`src/rtl/seq_divider_pkg.sv`:
```
// Shared definitions for the sequential arithmetic blocks.
// It holds the FSM state encoding and a counter-width helper.
package Divider_Defs;

  typedef enum logic [1:0] {
    ST_IDLE = 2'd0,
    ST_RUN  = 2'd1,
    ST_DONE = 2'd2
  } div_state_e;

  // Width of a down-counter that must hold the value n-1 (at least one bit)
  function automatic int cnt_width(input int n);
    return (n > 1) ? $clog2(n) : 1;
  endfunction

endpackage

```
`src/rtl/seq_divider.sv`:
```
// Unsigned restoring divider that produces one quotient bit per clock, MSB first.
// A zero divisor skips the iteration and reports an all-ones quotient with a flag.
module seq_divider
  import Divider_Defs::*;
#(
  parameter int g_Width     = 12,
  parameter int g_Div_Width = 8
) (
  input  logic                   i_Clk,
  input  logic                   i_Rst,
  input  logic                   i_Start,
  input  logic [g_Width-1:0]     i_Dividend,
  input  logic [g_Div_Width-1:0] i_Divisor,
  output logic                   o_Ready,
  output logic                   o_Valid,
  output logic [g_Width-1:0]     o_Quotient,
  output logic [g_Div_Width-1:0] o_Remainder,
  output logic                   o_Div_By_Zero
);

  localparam int               CNT_W    = cnt_width(g_Width);
  localparam logic [CNT_W-1:0] CNT_LOAD = CNT_W'(g_Width - 1);

  div_state_e             state;
  div_state_e             state_next;
  logic [CNT_W-1:0]       count;
  // Dividend bits leave at the top while quotient bits enter at the bottom
  logic [g_Width-1:0]     work;
  logic [g_Div_Width-1:0] divisor;
  logic [g_Div_Width:0]   partial;

  logic [g_Div_Width+1:0] trial;
  logic                   step_bit;
  logic [g_Div_Width:0]   step_partial;
  logic [g_Width-1:0]     step_work;
  logic                   divisor_zero;

  assign divisor_zero = (i_Divisor == '0);

  // One restoring step: a clear borrow bit of the trial subtraction means partial >= divisor
  always_comb begin
    trial        = {partial, work[g_Width-1]} - {2'b00, divisor};
    step_bit     = ~trial[g_Div_Width+1];
    step_partial = step_bit ? trial[g_Div_Width:0]
                            : {partial[g_Div_Width-1:0], work[g_Width-1]};
    step_work    = {work[g_Width-2:0], step_bit};
  end

  // NOTE: clocked state uses non-blocking assignments so every register samples pre-edge values.
  always_ff @(posedge i_Clk) begin
    if (i_Rst) state <= ST_IDLE;
    else       state <= state_next;
  end

  // NOTE: the default assignment first keeps this combinational block from inferring a latch.
  always_comb begin
    state_next = state;
    unique case (state)
      ST_IDLE: if (i_Start) state_next = divisor_zero ? ST_DONE : ST_RUN;
      ST_RUN:  if (count == '0) state_next = ST_DONE;
      ST_DONE: state_next = ST_IDLE;
      default: state_next = ST_IDLE;
    endcase
  end

  always_comb begin
    o_Ready = (state == ST_IDLE);
    o_Valid = (state == ST_DONE);
  end

  always_ff @(posedge i_Clk) begin
    if (i_Rst) begin
      count         <= '0;
      work          <= '0;
      divisor       <= '0;
      partial       <= '0;
      o_Quotient    <= '0;
      o_Remainder   <= '0;
      o_Div_By_Zero <= 1'b0;
    end else begin
      unique case (state)
        ST_IDLE: begin
          if (i_Start) begin
            work    <= i_Dividend;
            divisor <= i_Divisor;
            partial <= '0;
            count   <= CNT_LOAD;
            if (divisor_zero) begin
              o_Quotient    <= '1;
              o_Remainder   <= i_Dividend[g_Div_Width-1:0];
              o_Div_By_Zero <= 1'b1;
            end
          end
        end
        ST_RUN: begin
          work    <= step_work;
          partial <= step_partial;
          if (count == '0) begin
            o_Quotient    <= step_work;
            o_Remainder   <= step_partial[g_Div_Width-1:0];
            o_Div_By_Zero <= 1'b0;
          end else begin
            count <= count - CNT_W'(1);
          end
        end
        default: ;
      endcase
    end
  end

endmodule

```
`config.mk`:
```
export PLATFORM = asap7
export DESIGN_NAME = seq_divider
export DESIGN_NICKNAME = d
export VERILOG_FILES = /design/src/rtl/seq_divider_pkg.sv /design/src/rtl/seq_divider.sv
export SDC_FILE = /design/constraint.sdc
export NUM_CORES = 1
export LEC_CHECK = 0
export BUFFER_PORTS_ARGS = -buffer_cell BUFx2_ASAP7_75t_R
export CAP_MARGIN = 20
export CORE_MARGIN = 1.2
export CORE_UTILIZATION = 45
export CORNER = TC
export DETAILED_ROUTE_END_ITERATION = 6
export PLACE_DENSITY = 0.66
export SLEW_MARGIN = 20
export SYNTH_ARGS = -nofsm -noshare
export SYNTH_HDL_FRONTEND = slang
export SYNTH_SLANG_ARGS = --single-unit
```
`constraint.sdc`:
```
# times in ps, capacitances in fF
create_clock -name i_Clk -period 1000 [get_ports i_Clk]
set_input_delay 50 -clock i_Clk [delete_from_list [all_inputs] [get_ports i_Clk]]
set_output_delay 50 -clock i_Clk [all_outputs]
set_load 1 [all_outputs]
```
==> results.md <==
- For the finished layout, the period the worst path requires is 485 ps.
- The CTS root buffer is BUFx2_ASAP7_75t_R.
- Clock tree synthesis inserted a total of 5 buffers.
- Along the worst path, the maximum fanout reaches 26.
- The core region is 95.5 µm².
- The clock share of power is 0.164.
- For this run, the post-layout net count is 405.
- Ranked by total cell area, the synthesized netlist is headed by DFFHQNx1_ASAP7_75t_R (37%), OA211x2_ASAP7_75t_R (11%), AOI211x1_ASAP7_75t_R (5.5%).
- The worst setup path is captured at a flop.
- The share of synthesized area in the top cell type comes to 0.370.
- The signal on the critical path passes through AND2x2, NAND2x1, AND2x2, NOR2x1, OA211x2, AOI211x1.
- Setup repair after global routing left no endpoint under its margin.
- The final standard cell count with taps included and fillers excluded is 454.
- The violation count after the first detailed-route iteration is about 80.
- The number of pins exceeding their max-slew limit in the final report is 0.
- In this run the power spent charging and discharging nets is approximately 0.073 mW.
- The type of the worst setup path is flop to flop.
- The hold buffer count at cts is 0.
- The number of nets handed over by synthesis was 369.
- Clock skew on the completed layout was measured at 7.42 ps.
- Of the total power, registers draw 0.439.
- The standard-cell row count is 36.
- For this run, the register share of the synthesized area comes to 0.370.
- Of the total power, the share spent switching nets is 0.355.
- Across all layers, the routed design uses 3,167 vias.
- The number of optimization iterations in the first detailed-route pass is 4.
- In the finished design, the share of the clock period the worst path needs comes to 0.485.
- The run finished with clean final reports.
- The M4 track demand over resource in global routing is 0.0207.
- The layout cell share with drive strength beyond 1 is 0.395.
- The per-cell via count in the routed design is 6.98.
- The first global-routing pass estimated around 1400 µm of wire.
- In the layout the commonest cells are DFFHQNx1_ASAP7_75t_R (56), INVx1_ASAP7_75t_R (55), BUFx2_ASAP7_75t_R (51), OA211x2_ASAP7_75t_R (43), NAND2x1_ASAP7_75t_R (25).
- In the global route stage, overall resource usage came out at 0.0706.
- In this run the number of H-tree levels came out at 2.
- The share of total power dissipated in combinational logic is 0.398.
- The arrival time of the worst setup path is 532 ps.
- In this run the most used layer during global routing was M2.
- The count of port buffers added during placement is between 40 and 50.
- Summing internal, switching and leakage power gives about 0.21 mW.
- STA classifies the critical path startpoint as a flop.
- The clock transition at the register clock pins on the worst setup and hold paths after CTS is 53 ps.
- The clock insertion delay at the later pin of the skew report is between 60 and 70 ps.
- For the pin with the worst max-slew slack, the measured transition is 227 ps.
- The mean routed wirelength per cell is slightly below 2 µm.
- The number of buffers added for setup after CTS is 0.
- The synthesized design spends more area on one cell type than any other, namely DFFHQNx1_ASAP7_75t_R.
- The worst-case hold slack is 13.1 ps.
- The pin count of the biggest net entering global routing is 47.
- 0 antenna diodes ended up in the layout.
- The area growth from synthesis to layout is 11.8%.
- Setup violations remaining at the end of the flow were counted as 0.
- The gate count of the mapped netlist is 345.
- The relative slew slack is 0.290.
- Cell internal power was estimated by the tool at 0.133 mW.
- The placed cell count is 446.
- Max-cap violations in this run came to 0.
- The via count of the first global-routing pass is 2,908.
- The sum of routed wire length over all layers is 875 µm.
- The number of gates resized after cts is 0.
- The data required time at the worst endpoint is approximately 1000 ps.
- TritonCTS built the clock tree.
- The detailed placement HPWL is 637 µm.
- The final global-route overflow total is 0.
- The fraction of M3 tracks used by global routing is 0.138.
- The final antenna-violating net count is 0.
- During I/O placement, the number of pins put on the boundary was 46.
- The analysis attributes to cell leakage a power of 41.2 nW.
- The critical-path cell with the highest stage delay is NOR2x1_ASAP7_75t_R.
- After detailed routing, the number of remaining DRC violations is 0.
- The number of fill cells is around 550.
- The routability-driven placement congestion ratio is between 0.5 and 0.6.
- The global routing M2 resource utilization is 0.163.
- Summed over all failing endpoints, the final setup total negative slack is 0 ps.
- The tree built by TritonCTS fans out to 56 sinks.
- The post-synthesis average cell area is 0.128 µm².
- The initial standard-cell utilization of the core is 0.462.
- Synthesis inferred 56 register bits.
- In this run the horizontal extent of the chip is 12.3 µm.
- The height of the chip is 12.3 µm.
- The path type of the worst min-delay path is primary input to flop.
- The cell occurring most often along the worst timing path is AND2x2_ASAP7_75t_R.
- The final count of hold timing violations is 0.
- The maximum achievable frequency is 2060 MHz.
- VDD sags by at most 1.01 mV.
- The die covers 151 µm².
- For this design the ratio of total power to cell area is ~4200 mW/mm².
- The area of the mapped netlist is 44.2 µm².
- The buffer depth of the longest clock path is 2.
- The synthesis warning total is 1.
- Synthesis instantiated 29 different standard cells from the library.
- The most common cell after layout, fill and taps aside is DFFHQNx1_ASAP7_75t_R.
- On the worst path, the slowest cell contributes a delay of 95 ps.
[state kept, by name, indices dropped and copies added (netlist names)]
register       count
work              12
divisor            8
state              2
o_Div_By_Zero      1
o_Quotient        12
partial            9
count              4
o_Remainder        8
[cell type report]
| cell class | count | area (µm²) | share of cell area |
|---|---|---|---|
| Clock inverter | 1 | 0.321 | 0.00650 |
| Multi-Input combinational cell | 217 | 24.2 | 0.490 |
| Timing Repair Buffer | 46 | 3.37 | 0.0682 |
| Inverter | 55 | 2.41 | 0.0487 |
| Sequential cell | 56 | 16.3 | 0.331 |
| Clock buffer | 7 | 0.642 | 0.0130 |
| Tap cell | 72 | 2.10 | 0.0425 |
[cell usage after synthesis, drive strengths merged]
library cell and instances:
AO32 1, DFFHQN 56, NAND3 3, NOR2 2, AO21 18, OR3 21, OAI21 6, XNOR2 8
OA31 2, OAI22 2, OR4 1, OA211 43, AO31 1, XOR2 1, AND5 1, MAJ 3
OR5 2, OA21 21, OR2 4, NAND2 25, AND2 18, INV 55, BUF 17, AOI221 2
AOI21 6, AOI211 14, FA 1, AND3 11
[routing by layer]
metal | routed length (µm) | share of wire
M2 | 362 | 0.41
M3 | 412 | 0.47
M4 | 62 | 0.071
M5 | 37 | 0.042
M6 | 0 | 0
M7 | 0 | 0
[logic make-up (layout without fill, tap and decap cells)]
family | Yosys count | after routing | share of synthesized area
buffers and inverters | 72 | 109 | 0.0825
DFF | 56 | 56 | 0.370
adders and majority gates | 4 | 4 | 0.0135
and+or+nand+nor | 88 | 88 | 0.182
AOI/OAI and AO/OA | 116 | 116 | 0.319
xor gates and xnor gates | 9 | 9 | 0.0340
[per-stage QoR]
| stage | util | area (µm²) | worst slack (ps) |
|---|---|---|---|
| floorplan | - | 44.2 | 597 |
| global placement | 0.507 | 48.4 | 533 |
| detailed placement | 0.507 | 48.4 | 530 |
| CTS | 0.517 | 49.4 | 518 |
| global route | 0.517 | 49.4 | 495 |
| finish | 0.517 | 49.4 | 515 |
[worst max-delay path: cells and delay by family (launching register included)]
family,cells,cell delay (ps)
AOI/OAI and AO/OA,2,99
DFF,1,74
and+or+nand+nor,4,287
[power groups by stage]
stage                     registers (mW)  clock network, mW  logic (mW)
after global routing              0.0911             0.0355      0.0861
after floorplan                   0.0924                  0      0.0696
after global placement            0.0935                  0      0.0814
after CTS                         0.0904             0.0337      0.0821
after detailed placement          0.0935                  0      0.0817
final                             0.0903             0.0337      0.0819
[path summary, 6_finish.rpt]
check | from | end | slack [ps] | cells past startpoint
worst min register to register | work[5]$_SDFFE_PP0P_ | work[5]$_SDFFE_PP0P_ | 60 | 1
worst max register to register | state[1]$_SDFFE_PP0P_ | o_Remainder[4]$_SDFFE_PP0P_ | 515 | 6
worst min-delay path | i_Divisor[4] | divisor[4]$_SDFFE_PP0P_ | 13 | 2
worst max-delay path | state[1]$_SDFFE_PP0P_ | o_Remainder[4]$_SDFFE_PP0P_ | 515 | 6
(Power assumes the default switching activity.)
